$ cat src/rtl/instr_loader.sv
// Serial instruction loader: receives an 'L'-framed word image over a byte stream,
// writes it into instruction memory and answers with 'K' (good) or 'E' (error).
module instr_loader #(
   parameter logic [31:0] MEM_BASE       = 32'h0000_0000,
   parameter int unsigned MAX_WORDS      = 1024,
   parameter int unsigned TIMEOUT_CYCLES = 1_000_000
) (
   input  logic        clk_i,
   input  logic        rstn_i,
   input  logic [7:0]  out_data_i,
   input  logic        out_valid_i,
   output logic        out_ready_o,
   output logic [7:0]  in_data_o,
   output logic        in_valid_o,
   input  logic        in_ready_i,
   output logic        mem_we_o,
   output logic [31:0] mem_addr_o,
   output logic [31:0] mem_wdata_o,
   output logic        busy_o,
   output logic        done_o
);

   localparam logic [2:0] S_IDLE   = 3'd0;
   localparam logic [2:0] S_CNT_LO = 3'd1;
   localparam logic [2:0] S_CNT_HI = 3'd2;
   localparam logic [2:0] S_DATA   = 3'd3;
   localparam logic [2:0] S_CSUM   = 3'd4;
   localparam logic [2:0] S_RESP   = 3'd5;

   localparam logic [7:0]  CH_L     = 8'h4C;
   localparam logic [7:0]  CH_K     = 8'h4B;
   localparam logic [7:0]  CH_E     = 8'h45;
   localparam logic [31:0] TMO_LAST = TIMEOUT_CYCLES - 1;

   logic [2:0]  state_q, state_d;
   logic [15:0] cnt_q, cnt_d;
   logic [15:0] idx_q, idx_d;
   logic [1:0]  bidx_q, bidx_d;
   logic [31:0] asm_q, asm_d;
   logic [7:0]  csum_q, csum_d;
   logic [31:0] tmo_q, tmo_d;
   logic [7:0]  resp_q, resp_d;
   logic        we_q, we_d;
   logic [31:0] addr_q, addr_d;
   logic [31:0] wdata_q, wdata_d;
   logic        done_q, done_d;

   logic        accept;
   logic        counting;
   logic [15:0] n_words;
   logic [31:0] word_nxt;

   assign out_ready_o = (state_q != S_RESP);
   assign in_valid_o  = (state_q == S_RESP);
   assign in_data_o   = in_valid_o ? resp_q : 8'h00;
   assign busy_o      = (state_q != S_IDLE);
   assign mem_we_o    = we_q;
   assign mem_addr_o  = addr_q;
   assign mem_wdata_o = wdata_q;
   assign done_o      = done_q;

   assign accept   = out_valid_i && out_ready_o;
   assign counting = (state_q == S_CNT_LO) || (state_q == S_CNT_HI) ||
                     (state_q == S_DATA)   || (state_q == S_CSUM);
   assign n_words  = {out_data_i, cnt_q[7:0]};

   always_comb begin
      state_d  = state_q;
      cnt_d    = cnt_q;
      idx_d    = idx_q;
      bidx_d   = bidx_q;
      asm_d    = asm_q;
      csum_d   = csum_q;
      tmo_d    = tmo_q;
      resp_d   = resp_q;
      addr_d   = addr_q;
      wdata_d  = wdata_q;
      we_d     = 1'b0;
      done_d   = 1'b0;
      word_nxt = asm_q;
      word_nxt[{bidx_q, 3'b000} +: 8] = out_data_i;

      if (counting) tmo_d = tmo_q + 32'd1;
      if (accept)   tmo_d = 32'd0;

      case (state_q)
         S_IDLE: begin
            if (accept && out_data_i == CH_L) begin
               state_d = S_CNT_LO;
               tmo_d   = 32'd0;
            end
         end
         S_CNT_LO: begin
            if (accept) begin
               cnt_d   = {8'h00, out_data_i};
               state_d = S_CNT_HI;
            end
         end
         S_CNT_HI: begin
            if (accept) begin
               cnt_d = n_words;
               if (n_words == 16'd0 || {16'd0, n_words} > MAX_WORDS) begin
                  state_d = S_RESP;
                  resp_d  = CH_E;
               end else begin
                  state_d = S_DATA;
                  idx_d   = 16'd0;
                  bidx_d  = 2'd0;
                  csum_d  = 8'd0;
               end
            end
         end
         S_DATA: begin
            if (accept) begin
               csum_d = csum_q + out_data_i;
               asm_d  = word_nxt;
               bidx_d = bidx_q + 2'd1;
               // A full word is registered and strobed on the following cycle.
               if (bidx_q == 2'd3) begin
                  we_d    = 1'b1;
                  addr_d  = MEM_BASE + {14'd0, idx_q, 2'b00};
                  wdata_d = word_nxt;
                  idx_d   = idx_q + 16'd1;
                  if (idx_q == cnt_q - 16'd1) state_d = S_CSUM;
               end
            end
         end
         S_CSUM: begin
            if (accept) begin
               state_d = S_RESP;
               resp_d  = (out_data_i == csum_q) ? CH_K : CH_E;
            end
         end
         S_RESP: begin
            if (in_ready_i) begin
               state_d = S_IDLE;
               done_d  = (resp_q == CH_K);
            end
         end
         default: state_d = S_IDLE;
      endcase

      // An accepted byte always beats an expiring timeout.
      if (counting && !accept && tmo_q == TMO_LAST) begin
         state_d = S_RESP;
         resp_d  = CH_E;
      end
   end

   always_ff @(posedge clk_i or negedge rstn_i) begin
      if (!rstn_i) begin
         state_q <= S_IDLE;
         cnt_q   <= 16'd0;
         idx_q   <= 16'd0;
         bidx_q  <= 2'd0;
         asm_q   <= 32'd0;
         csum_q  <= 8'd0;
         tmo_q   <= 32'd0;
         resp_q  <= 8'd0;
         we_q    <= 1'b0;
         addr_q  <= 32'd0;
         wdata_q <= 32'd0;
         done_q  <= 1'b0;
      end else begin
         state_q <= state_d;
         cnt_q   <= cnt_d;
         idx_q   <= idx_d;
         bidx_q  <= bidx_d;
         asm_q   <= asm_d;
         csum_q  <= csum_d;
         tmo_q   <= tmo_d;
         resp_q  <= resp_d;
         we_q    <= we_d;
         addr_q  <= addr_d;
         wdata_q <= wdata_d;
         done_q  <= done_d;
      end
   end

endmodule
$ cat config.mk
export PLATFORM = asap7
export DESIGN_NAME = instr_loader
export DESIGN_NICKNAME = d
export VERILOG_FILES = /design/src/rtl/instr_loader.sv
export SDC_FILE = /design/constraint.sdc
export NUM_CORES = 1
export LEC_CHECK = 0
export ABC_AREA = 1
export BUFFER_PORTS_ARGS = -buffer_cell BUFx4_ASAP7_75t_R
export CORE_MARGIN = 1
export CORE_UTILIZATION = 40
export CORNER = TC
export DETAILED_ROUTE_END_ITERATION = 10
export PLACE_DENSITY = 0.69
export RECOVER_POWER = 100
export SLEW_MARGIN = 20
export SYNTH_ARGS = -nofsm -noshare
export SYNTH_HDL_FRONTEND = slang
export SYNTH_SLANG_ARGS = --single-unit
export TNS_END_PERCENT = 10
$ cat constraint.sdc
# times in ps, capacitances in fF
create_clock -name clk_i -period 495 [get_ports clk_i]
set_input_delay 99 -clock clk_i [delete_from_list [all_inputs] [get_ports clk_i]]
set_output_delay 99 -clock clk_i [all_outputs]
set_load 1 [all_outputs]
# After elaboration in Yosys (flattened, before gate mapping)

Index checks and enable logic that the tools add are counted.

Register bits: 167
Bits in latches: 0
Memory bits (writable): 0
ROM bits: 0
Input port bits: 12
Output and inout port bits: 77
Word-level logic and storage cells: 116
Memories kept: 0

$add $sub $neg: 6
$mul: 0
Div/mod/pow operators: 0
Magnitude comparators: 1
Eq/ne operators: 26
Shift operators: 2
Multiplexer cells: 44
Bitwise logic cells: 1
Reduce and logical (&&, ||, !) cells: 23

Operators with widths:

| cell                                                                    | number |
|---|---|
| 32-bit two-way mux                                                      | 4 |
| 16-bit two-way mux                                                      | 6 |
| 8-bit two-way mux                                                       | 8 |
| 16-bit one-hot mux with 2 select lines                                  | 2 |
| 32-bit by 1-bit adder with 32-bit output, second input constant         | 1 |
| 32-bit bitwise mux                                                      | 1 |
| 32-bit by 20-bit == test with 1-bit output, second input constant       | 1 |
| 8-bit one-hot mux with 2 select lines                                   | 2 |
| 8-bit by 7-bit variable shift with 32-bit output, first input constant  | 1 |
| 8-bit by 7-bit indexed part select with 32-bit output                   | 1 |
| 3-bit two-way mux                                                       | 10 |
| 3-bit one-hot mux with 6 select lines                                   | 1 |
| 16-bit by 1-bit adder with 16-bit output, second input constant         | 1 |
| 16-bit == test                                                          | 1 |
| 8-bit by 7-bit == test with 1-bit output, second input constant         | 2 |
| 16-bit by 11-bit > comparator with 1-bit output, second input constant  | 1 |
| 16-bit zero test                                                        | 1 |
| 16-bit by 1-bit subtractor with 16-bit output, second input constant    | 1 |
| 3-bit by 1-bit inequality test with 1-bit output, second input constant | 4 |
| 3-bit by 2-bit inequality test with 1-bit output, second input constant | 4 |
| 3-bit AND reduction                                                     | 3 |
| 8-bit adder                                                             | 1 |
| 8-bit == test                                                           | 1 |
| 2-bit inequality test, second input constant                            | 4 |
| other kinds (23)                                                        | 41 |

# Logic depth before layout (Yosys ltp)

Gate-level depths: netlist (run 1).

Depth after elaboration: 8
Gate-level depth with buffers: 15

# Worst setup path before layout (run 1)

No wires, ideal clock.

Path kind: input-to-reg
Start: input port out_data_i[1]
End: register csum_q[6]
Library setup time: 21.8 ps
Arrival time: 358.4 ps
Path slack: 114.8 ps
Stages on the path: 10
Path buffers: 1
Path through: BUFx6f INVx1 FAx1 FAx1 INVx1 FAx1 OA211x2 AO21x1 XOR2x2 AO32x1

Longest elaborated chain between the ends: 4
Elaborated cells between the ends (all ways): 8
Those cells by class: 1 x add/sub; 1 x order compare; 1 x eq/ne; 2 x mux; 3 x reduce/logical

RTL lines:

| element                                                                             | RTL line | text |
|---|---|---|
| start: declaration                                                                  | 10       | `input logic [7:0] out_data_i,` |
| 16-bit by 11-bit > comparator with 1-bit output or 16-bit zero test (tied branches) | 102      | `if (n_words == 16'd0 \|\| {16'd0, n_words} > MAX_WORDS) begin` |
| 1-bit logical OR                                                                    | 102      |  |
| 2-bit inequality test (no line)                                                     | n/a      |  |
| 4-bit AND reduction (no line)                                                       | n/a      |  |
| end signal: assignment                                                              | 170      | `csum_q <= csum_d;` |
| end: declaration                                                                    | 40       | `logic [7:0] csum_q, csum_d;` |

Several ways; a longest one is shown, not always the timed one. The select of a mux whose other input is x is not followed.
A chain may end at the register's enable or synchronous reset.

# Worst setup path in the final report (run 1)

Start: register cnt_q[1]
End: register idx_q[10]

Longest elaborated chain between the ends: 4
Elaborated cells between the ends (all ways): 5
Those cells by class: 1 x order compare; 1 x eq/ne; 3 x reduce/logical

RTL lines:

| element                                                                             | RTL line | text |
|---|---|---|
| start: declaration                                                                  | 36       | `logic [15:0] cnt_q, cnt_d;` |
| start signal: assignment                                                            | 166      | `cnt_q <= cnt_d;` |
| 16-bit by 11-bit > comparator with 1-bit output or 16-bit zero test (tied branches) | 102      |  |
| 1-bit logical OR (*)                                                                | 102      |  |
| 2-bit inequality test (no line) (*)                                                 | n/a      |  |
| 5-bit AND reduction (no line) (*)                                                   | n/a      |  |
| end signal: assignment                                                              | 167      | `idx_q <= idx_d;` |
| end: declaration                                                                    | 37       | `logic [15:0] idx_q, idx_d;` |

Every way passes the cells marked *; elsewhere a longest branch is shown, timed or not.

==> reports/metrics.cfg, run 1 <==
[clocking]
htree_levels=4
clock_latency_ps=87
cts_sinks=154
root_buffer=BUFx4
numCtsBuffers=17
ctsResizeCount=0
path_clk_slew_ps=18
cts.path.max_buffers=2
cts_tree=built
cts_hold_buf=0
cts_setup_buffers=0

[floorplanning]
num_rows=67
die-width_um=20.41
dieArea_sq_um=416.4
start_util_pct=40.80
die_height_um=20.41
pin_count=89
core_region_area_sq_um=332.1

[setup_path]
worst_path_max_delay_cell=DFFASRHQNx1
worstPathRequired_ps=562
cp_slowest_stage_delay_ps=95
worstPathCellList=NAND2x2, NOR2x2, NAND2x1, OR3x1, OAI21x1, AO21x1, NAND2x2, NAND2x1, NOR2x2, INVx1, OA21x2, NOR2x1
worstPathArrival_ps=519
path_class=register to register
cp-end-kind=register
crit_family=simple AND/OR/NAND/NOR gates
path_buf_inv=1
start_kind=register
cp_max_fo=15

[yosys]
ys.flop_type=DFFASRHQNx1
synthDistinctLibCells=43
ys_ff_latch=154
avgSynthCellArea_sq_um=0.1323
synthCells=1024
seq_area_frac_synth_pct=43.08
synth_largest_area_cell=DFFASRHQNx1
synthesis.area_sq_um=135.5
synth.top_cell.area_share_pct=43.08
yosysWarnings=1
async_flop_share_pct=100.0
synth_area_leaders=DFFASRHQNx1, NOR2x1, AO21x1, INVx1, NAND2x1

[run_status]
outcome=complete, no violations

[routing]
viasPerCell=6.578
wirelength_um=2579
antenna_left=0
drc=0
wire_per_inst_um=1.865
first_pass_iters=3
num_vias=9098
drt_iter0_markers=165

[cells_and_area]
multiInputGateArea_sq_um=63.64
final-seq-area_sq_um=58.38
fillCellCount=1746
fin_nets=1251
area_growth_syn_to_layout_pct=14.34
diodes=0
drive_above_1_share_pct=17.77

[global_routing]
grt_pass1_vias=8378
grt_max_degree=80
grt_pass1_wl_um=4175
grt_overflow_total=0
grt_usage_pct=7.778

[power]
peakVddDrop_uv=3554
powerDensity_mw_per_mm2=11810
p_leak_nw=107.2
finalPower_mw=1.830

[timing]
finalCritPeriodShare_pct=91.36
fin_skew_ps=5.978
tightest_slew_ps=245.7
setup_viol=0
slew_violations=0
setup_slack_ps=42.75
fmax_ghz=2.211
hold_violations=0
rsz0062_at_grt=false
fin_crit_ps=452.2
tns_ps=0
slew_headroom_pct=23.21

[worst_hold_path]
hold_path_class=input pin to register

[place]
port_buffers=69
place.gp.congestion=0.5517
post-place-ws_ps=71.26
hpwl_um=1903

[job]
drv_cap=0

-- worst reg2reg max path: stages, from the launching register on --
cell         delay [ps]
DFFASRHQNx1          95
NAND2x2              35
NOR2x2               36
NAND2x1              36
OR3x1                27
OAI21x1              11
AO21x1               32
NAND2x2              16
NAND2x1              26
NOR2x2               44
INVx1                34
OA21x2               31
NOR2x1               10
-- registers in the layout (all words and copies together), names as in the netlist --
signal and count:
asm_q 24, csum_q 8, state_q 3, resp_q 3
done_o 1, bidx_q 2, mem_we_o 1, cnt_q 16
idx_q 16, tmo_q 32, mem_addr_o 16, mem_wdata_o 32
-- synth_stat cells, types with 4 or more instances --
master and number:
INVx1 177, DFFASRHQNx1 154, NOR2x1 142, AO21x1 99, NAND2x1 80, AND3x1 52
BUFx2 50, OAI21x1 40, OA21x2 34, AOI21x1 28, XOR2x2 23, AND2x2 22
AND4x1 13, NAND3x1 12, XNOR2x2 11, AND5x1 10, OR3x1 10, AO22x1 9
NAND2x2 5, NOR3x1 5, AO32x1 4, INVx2 4, OAI22x1 4
-- final cells by class --
type                    count  area share (%)
inverters                 181           5.147
repair buffers             80           5.157
multi-input cells         629           41.07
clock buffers              22           2.757
flip-flops and latches    154           37.68
well taps                 134           2.522
clock inverters            10          0.7810
tie cells                 173           4.884
-- logic make-up (layout without fill, tap and decap cells) --
family	after synthesis	in the layout	synth area share (%)
flops	154	154	43.08
buf+inv	239	293	9.522
compound gates	227	227	17.28
simple gates	364	364	25.45
fa+ha+maj	3	3	0.4519
xor+xnor	35	35	4.153
other cells	2	173	0.06456
-- power breakdown --
part / switching (mW) / total (mW) / internal (mW) / leakage [nW]
clock: 0.153 / 0.342 / 0.188 / 7.52
combinational: 0.431 / 0.857 / 0.426 / 74.1
sequential: 0.121 / 0.631 / 0.510 / 25.6
-- final timing paths --
check	from	to	slack (ps)	cells after the start
setup / recovery	cnt_q[1]	idx_q[10]	43	12
min in group asynchronous	rstn_i	mem_addr_o[5]	53	2
hold / removal	in_ready_i	done_o	38	2
max in group asynchronous	rstn_i	mem_wdata_o[22]	263	3
setup reg to reg	cnt_q[1]	idx_q[10]	43	12
hold reg to reg	resp_q[0]	resp_q[0]	57	1
-- metrics by stage --
stage          area (sq um)  cells  util, %  hold slack, ps
2_1_floorplan         143.0   1195        -           53.90
3_3_place_gp          150.1   1349    45.19           56.75
3_5_place_dp          150.1   1349    45.19           57.15
4_1_cts               155.6   1381    46.84           34.10
5_1_grt               154.9   1383    46.65           31.30
6_report              154.9   1383    46.65           37.72
-- routing by layer --
layer	GRT usage, %	routed length [um]
M7	0	0
M6	0	0
M5	2.123	74
M4	2.016	200
M3	15.71	1305
M2	18.15	999
-- cell usage in the layout, fill, tap and decap left out, types with 5 or more instances in the layout --
cell	instances
AND2x2	23
AND3x1	53
AND4x1	13
AND5x1	10
AO21x1	100
AO22x1	9
AOI21x1	28
BUFx10	18
BUFx2	9
BUFx4	70
DFFASRHQNx1	154
INVx1	177
NAND2x1	82
NAND3x1	13
NOR2x1	143
NOR3x1	5
OA21x2	34
OAI21x1	40
OR3x1	10
TIEHIx1	154
TIELOx1	19
XNOR2x2	11
XOR2x2	23
Note: power is estimated with default switching activity, not from simulation.
==> inputs of run 2 (changes only) <==
==> constraint.sdc (replaced) <==
# times in ps, capacitances in fF
create_clock -name clk_i -period 495 [get_ports clk_i]
set_input_delay 24.75 -clock clk_i [delete_from_list [all_inputs] [get_ports clk_i]]
set_output_delay 24.75 -clock clk_i [all_outputs]
set_load 1 [all_outputs]
==> run 2 against run 1 <==
- count of clock-buffer cells in the layout fell by 4
- utilization rose by 0.29 points
- maximum frequency rose by 0.83%
- hold slack got worse by 33 ps
- combinational power barely moved
- non-clock buffer count rose by 22
- register-to-register slack improved by 4 ps
- sequential power barely moved
- critical path type unchanged
==> reports/metrics.cfg, run 2 (synthesis results as in run 1) <==
[setup_path]
cp-end-kind=register
worstPathRequired_ps=561
worstPathCellList=INVx1, AND3x1, AND3x1, BUFx3, OA21x2
crit_family=buffers and inverters
worst_path_max_delay_cell=BUFx3
cp_num_cells=5
reg2regPathDepth=5
crit_path_frequent_cell=AND3x1
path_class=register to register
cp_max_fo=67
cp_slowest_stage_delay_ps=101
r2r_setup_slack_ps=46
worstPathArrival_ps=514
start_kind=register
path_buf_inv=2

[routing]
antenna_left=0
wirelength_um=2610
first_pass_iters=3
num_vias=9134
viasPerCell=6.510
wl_m4_um=207
detailroute.wirelength.m3_um=1334
drc=0
drt_iter0_markers=220
m2_length_um=1004
wire_per_inst_um=1.860

[timing]
rsz0062_at_grt=false
tightest_slew_ps=237.7
tns_ps=0
slew_headroom_pct=25.73
fin_crit_ps=448.5
fin_skew_ps=6.347
finalCritPeriodShare_pct=90.61
slew_violations=0
fmax_ghz=2.230
hold_violations=0
setup_viol=0
worst_hold_slack_ps=5.119

[job]
drv_cap=0

[floorplanning]
num_rows=67
start_util_pct=40.80
pin_count=89
core_region_area_sq_um=332.1
die-width_um=20.41
dieArea_sq_um=416.4
die_height_um=20.41

[place]
port_buffers=69
place.gp.congestion=0.5738
placed_cells=1348
hpwl_um=1885

[clocking]
cts_tree=built
root_buffer=BUFx4
cts_setup_buffers=0
clock_latency_ps=87
cts_sinks=154
cts.path.max_buffers=2
path_clk_slew_ps=16
htree_levels=4
numCtsBuffers=17

[global_routing]
top_usage_layer=M2
grt_overflow_total=0
gr-usage-m3_pct=16.03
grt_max_degree=68
gr-usage-m4_pct=2.357
grtUsagem2_pct=17.92
grt_usage_pct=7.821
grt_pass1_vias=8365
grt_pass1_wl_um=4184

[cells_and_area]
stdcell_count=1403
fillCellCount=1699
final_common_cell=INVx1
fin_util_pct=46.94
final-seq-area_sq_um=58.38
diodes=0
drive_above_1_share_pct=19.07
fin_nets=1273
area_growth_syn_to_layout_pct=15.06
multiInputGateArea_sq_um=63.64
most-common-layout-cells=INVx1, DFFASRHQNx1, TIEHIx1

[worst_hold_path]
whs_path_depth=3
hold_path_class=input pin to register

[run_status]
outcome=complete, no violations

[power]
p_leak_nw=107.3
peakVddDrop_uv=3137
powerDensity_mw_per_mm2=11530

==> run 2: report_power, final <==
group          switching (mW)  internal (mW)  leakage, nW
clock network           0.154          0.156         6.48
registers               0.122          0.510         25.6
logic                   0.428          0.428         75.2
total                   0.704           1.09          107
==> run 2: cell type report <==
class                      count  area share (%)
timing repair buffer         102           6.059
clock buffer                  18           2.207
clock inverter                12           1.001
inverter                     181           5.115
multi-input combinational    629           40.82
sequential                   154           37.44
tap                          134           2.506
tie                          173           4.853
==> run 2: stage by stage <==
stage / worst slack [ps] / power, mW / instance area (sq um)
floorplan: 130.7 / 1.331 / 143.0
global route: 29.93 / 1.874 / 155.9
CTS: 66.09 / 1.816 / 156.6
detailed placement: 70.79 / 1.501 / 149.9
finish: 46.47 / 1.798 / 155.9
global placement: 78.90 / 1.493 / 149.9
==> run 2: layer usage <==
layer  part of all wire, %  vias up
M1                       -     3528
M3                      51      455
M7                       0        -
M5                     2.4        0
M6                       0        0
M4                     7.9       78
M2                      38     5073
==> run 2: final timing paths <==
check                                        to           from
max in group asynchronous             asm_q[15]         rstn_i
worst max register to register  mem_wdata_o[28]     state_q[1]
worst max-delay path            mem_wdata_o[28]     state_q[1]
min in group asynchronous             resp_q[2]         rstn_i
worst min-delay path                  cnt_q[10]  out_data_i[2]
worst min register to register        resp_q[0]      resp_q[0]
==> run 2: timing repair <==
item                       CTS  global route
hold buffers                23             1
hold endpoints to repair   134            15
gates resized for setup      0             0
setup endpoints to repair    0             0
==> run 2: worst min-delay path, delay by kind of cell <==
kind	cells	cell delay, ps
buf+inv	2	48
compound gates	1	28
==> inputs of run 3 (changes only) <==
--- a/config.mk
+++ b/config.mk
@@ -5,8 +5,8 @@
 export SDC_FILE = /design/constraint.sdc
 export NUM_CORES = 1
 export LEC_CHECK = 0
-export ABC_AREA = 1
 export BUFFER_PORTS_ARGS = -buffer_cell BUFx4_ASAP7_75t_R
+export CORE_ASPECT_RATIO = 1.75
 export CORE_MARGIN = 1
 export CORE_UTILIZATION = 40
 export CORNER = TC
==> run 3 against run 2 <==
- critical path depth is 4 higher
- routed wire length shrank 9.6%
- sequential power fell by 15%
- worst setup slack gained 20 ps
==> reports/metrics.cfg, run 3 <==
[clocking]
root_buffer=BUFx8
cts_hold_buf=18
cts_tree=built
clock_latency_ps=82
cts_setup_buffers=0
path_clk_slew_ps=15
numCtsBuffers=17
cts_sinks=154
cts.path.max_buffers=2
htree_levels=4

[yosys]
synth_area_leaders=DFFASRHQNx1, NAND2x1, OA21x2, BUFx2, XNOR2x2
synth_comb_area_leader=simple AND/OR/NAND/NOR gates
avgSynthCellArea_sq_um=0.1441
async_flop_share_pct=100.0
synthSimpleGateAreaFrac_pct=20.84
ys_ff_latch=154
synth_compound_area_share_pct=15.73
synthCells=847
synth_commonest_cells=DFFASRHQNx1, INVx1, NAND2x1
ys.flop_type=DFFASRHQNx1
synth_most_common_cell=DFFASRHQNx1
synth-xor-area-share_pct=6.701
yosysWarnings=1
yosys.area_share.adder_pct=0.9317
synth.top_cell.area_share_pct=47.83
seq_area_frac_synth_pct=47.83
synth_largest_area_cell=DFFASRHQNx1
synthDistinctLibCells=33
synthesis.area_sq_um=122.1

[setup_path]
cp-end-kind=register
worstPathArrival_ps=484
cp_max_fo=20
worstPathRequired_ps=550
reg2regPathDepth=9
timing.rr.end=idx_q[9]
path_class=register to register
worstReg2RegStart=state_q[0]
r2r_setup_slack_ps=66
start_kind=register

[power]
p_leak_nw=111.3
powerDensity_mw_per_mm2=9470
peakVddDrop_uv=2843

[timing]
tns_ps=0
fmax_ghz=2.332
fin_crit_ps=428.9
setup_viol=0
slew_headroom_pct=9.332
hold_violations=0
tightest_slew_ps=290.1
slew_violations=0
finalCritPeriodShare_pct=86.65
rsz0062_at_grt=false
fin_skew_ps=7.764

[worst_hold_path]
hold_path_class=input pin to register
whs_path_depth=3
hold_end=asm_q[18]
min_from=out_data_i[2]

[routing]
first_pass_iters=4
viasPerCell=6.450
drc=0
wire_per_inst_um=1.883
wirelength_um=2360
antenna_left=0
drt_iter0_markers=180
num_vias=8082

[floorplanning]
die_height_um=25.11
core_region_area_sq_um=302.4
die-width_um=15.21
dieArea_sq_um=381.8
pin_count=89
start_util_pct=40.37
num_rows=85

[place]
hpwl_um=1693
port_buffers=69
placed_area_sq_um=137.7
placed_cells=1200
place.gp.congestion=0.5453

[cells_and_area]
stdcell_count=1253
fin_nets=1085
fillCellCount=1499
design_area_sq_um=148.3
diodes=0
area_growth_syn_to_layout_pct=21.46
most-common-layout-cells=DFFASRHQNx1, TIEHIx1, INVx1
drive_above_1_share_pct=27.98

[global_routing]
grt_usage_pct=7.697
grt_overflow_total=0
grt_pass1_vias=7518
grt_max_degree=60
grt_pass1_wl_um=3780

[run_status]
outcome=complete, no violations

[job]
drv_cap=0

-- run 3: per-stage QoR --
| stage | total power, mW | hold slack, ps | worst slack [ps] | util [%] |
|---|---|---|---|---|
| after floorplan | 0.8378 | 3.587 | 96.54 | - |
| after global placement | 0.9527 | 51.91 | 100.7 | 45.54 |
| after detailed placement | 0.9577 | 52.74 | 95.93 | 45.54 |
| after CTS | 1.415 | 0.3478 | 92.85 | 49.06 |
| after global routing | 1.453 | 2.177 | 53.31 | 49.03 |
| final | 1.404 | 3.841 | 66.09 | 49.03 |
-- run 3: layout make-up --
cell class              instances  area, sq um  area share (%)
well taps                     170        4.957           3.343
clock inverters                15        3.922           2.645
inverters                     103        4.534           3.058
tie cells                     173        7.567           5.104
repair buffers                103        9.637           6.500
clock buffers                  17        5.307           3.580
flip-flops and latches        154        58.38           39.37
multi-input cells             518        53.96           36.39
-- run 3: worst max path at each step --
stage / from / to / slack [ps] / cells past startpoint
2_1_floorplan: tmo_q[7] / tmo_q[26] / 97 / 8
5_1_grt: state_q[0] / idx_q[13] / 53 / 9
3_5_place_dp: state_q[0] / idx_q[13] / 96 / 9
4_1_cts: idx_q[0] / idx_q[15] / 93 / 6
6_report: state_q[0] / idx_q[9] / 66 / 9
3_3_place_gp: idx_q[4] / idx_q[15] / 101 / 6
-- run 3: routing by layer --
metal | routed length, um | vias to the layer above | share of wire [%] | GRT usage (%)
M7 | 0 | - | 0 | 0
M6 | 0 | 0 | 0 | 0
M5 | 57 | 0 | 2.4 | 2.288
M4 | 171 | 58 | 7.2 | 2.293
M3 | 1337 | 364 | 57 | 17.31
M2 | 794 | 4603 | 34 | 15.38
M1 | - | 3057 | - | -
-- run 3: cells by family (layout without fill, tap and decap cells) --
family	Yosys count	in the layout
simple gates	279	279
compound gates	181	181
buf+inv	173	238
flops	154	154
xor+xnor	51	51
fa+ha+maj	7	7
other cells	2	173
-- run 3: report_power, final --
part / total, mW / switching (mW) / internal, mW
clock network: 0.453 / 0.199 / 0.254
logic: 0.415 / 0.177 / 0.238
registers: 0.535 / 0.0811 / 0.454
-- run 3: worst max-delay path: stages (launching register included) --
cell and delay [ps]:
DFFASRHQNx1 78, BUFx2 42, INVx1 30, AND3x1 46
AND2x2 42, NAND2x1 20, INVx3 31, BUFx2 62
NAND2x1 24, OAI22x1 18
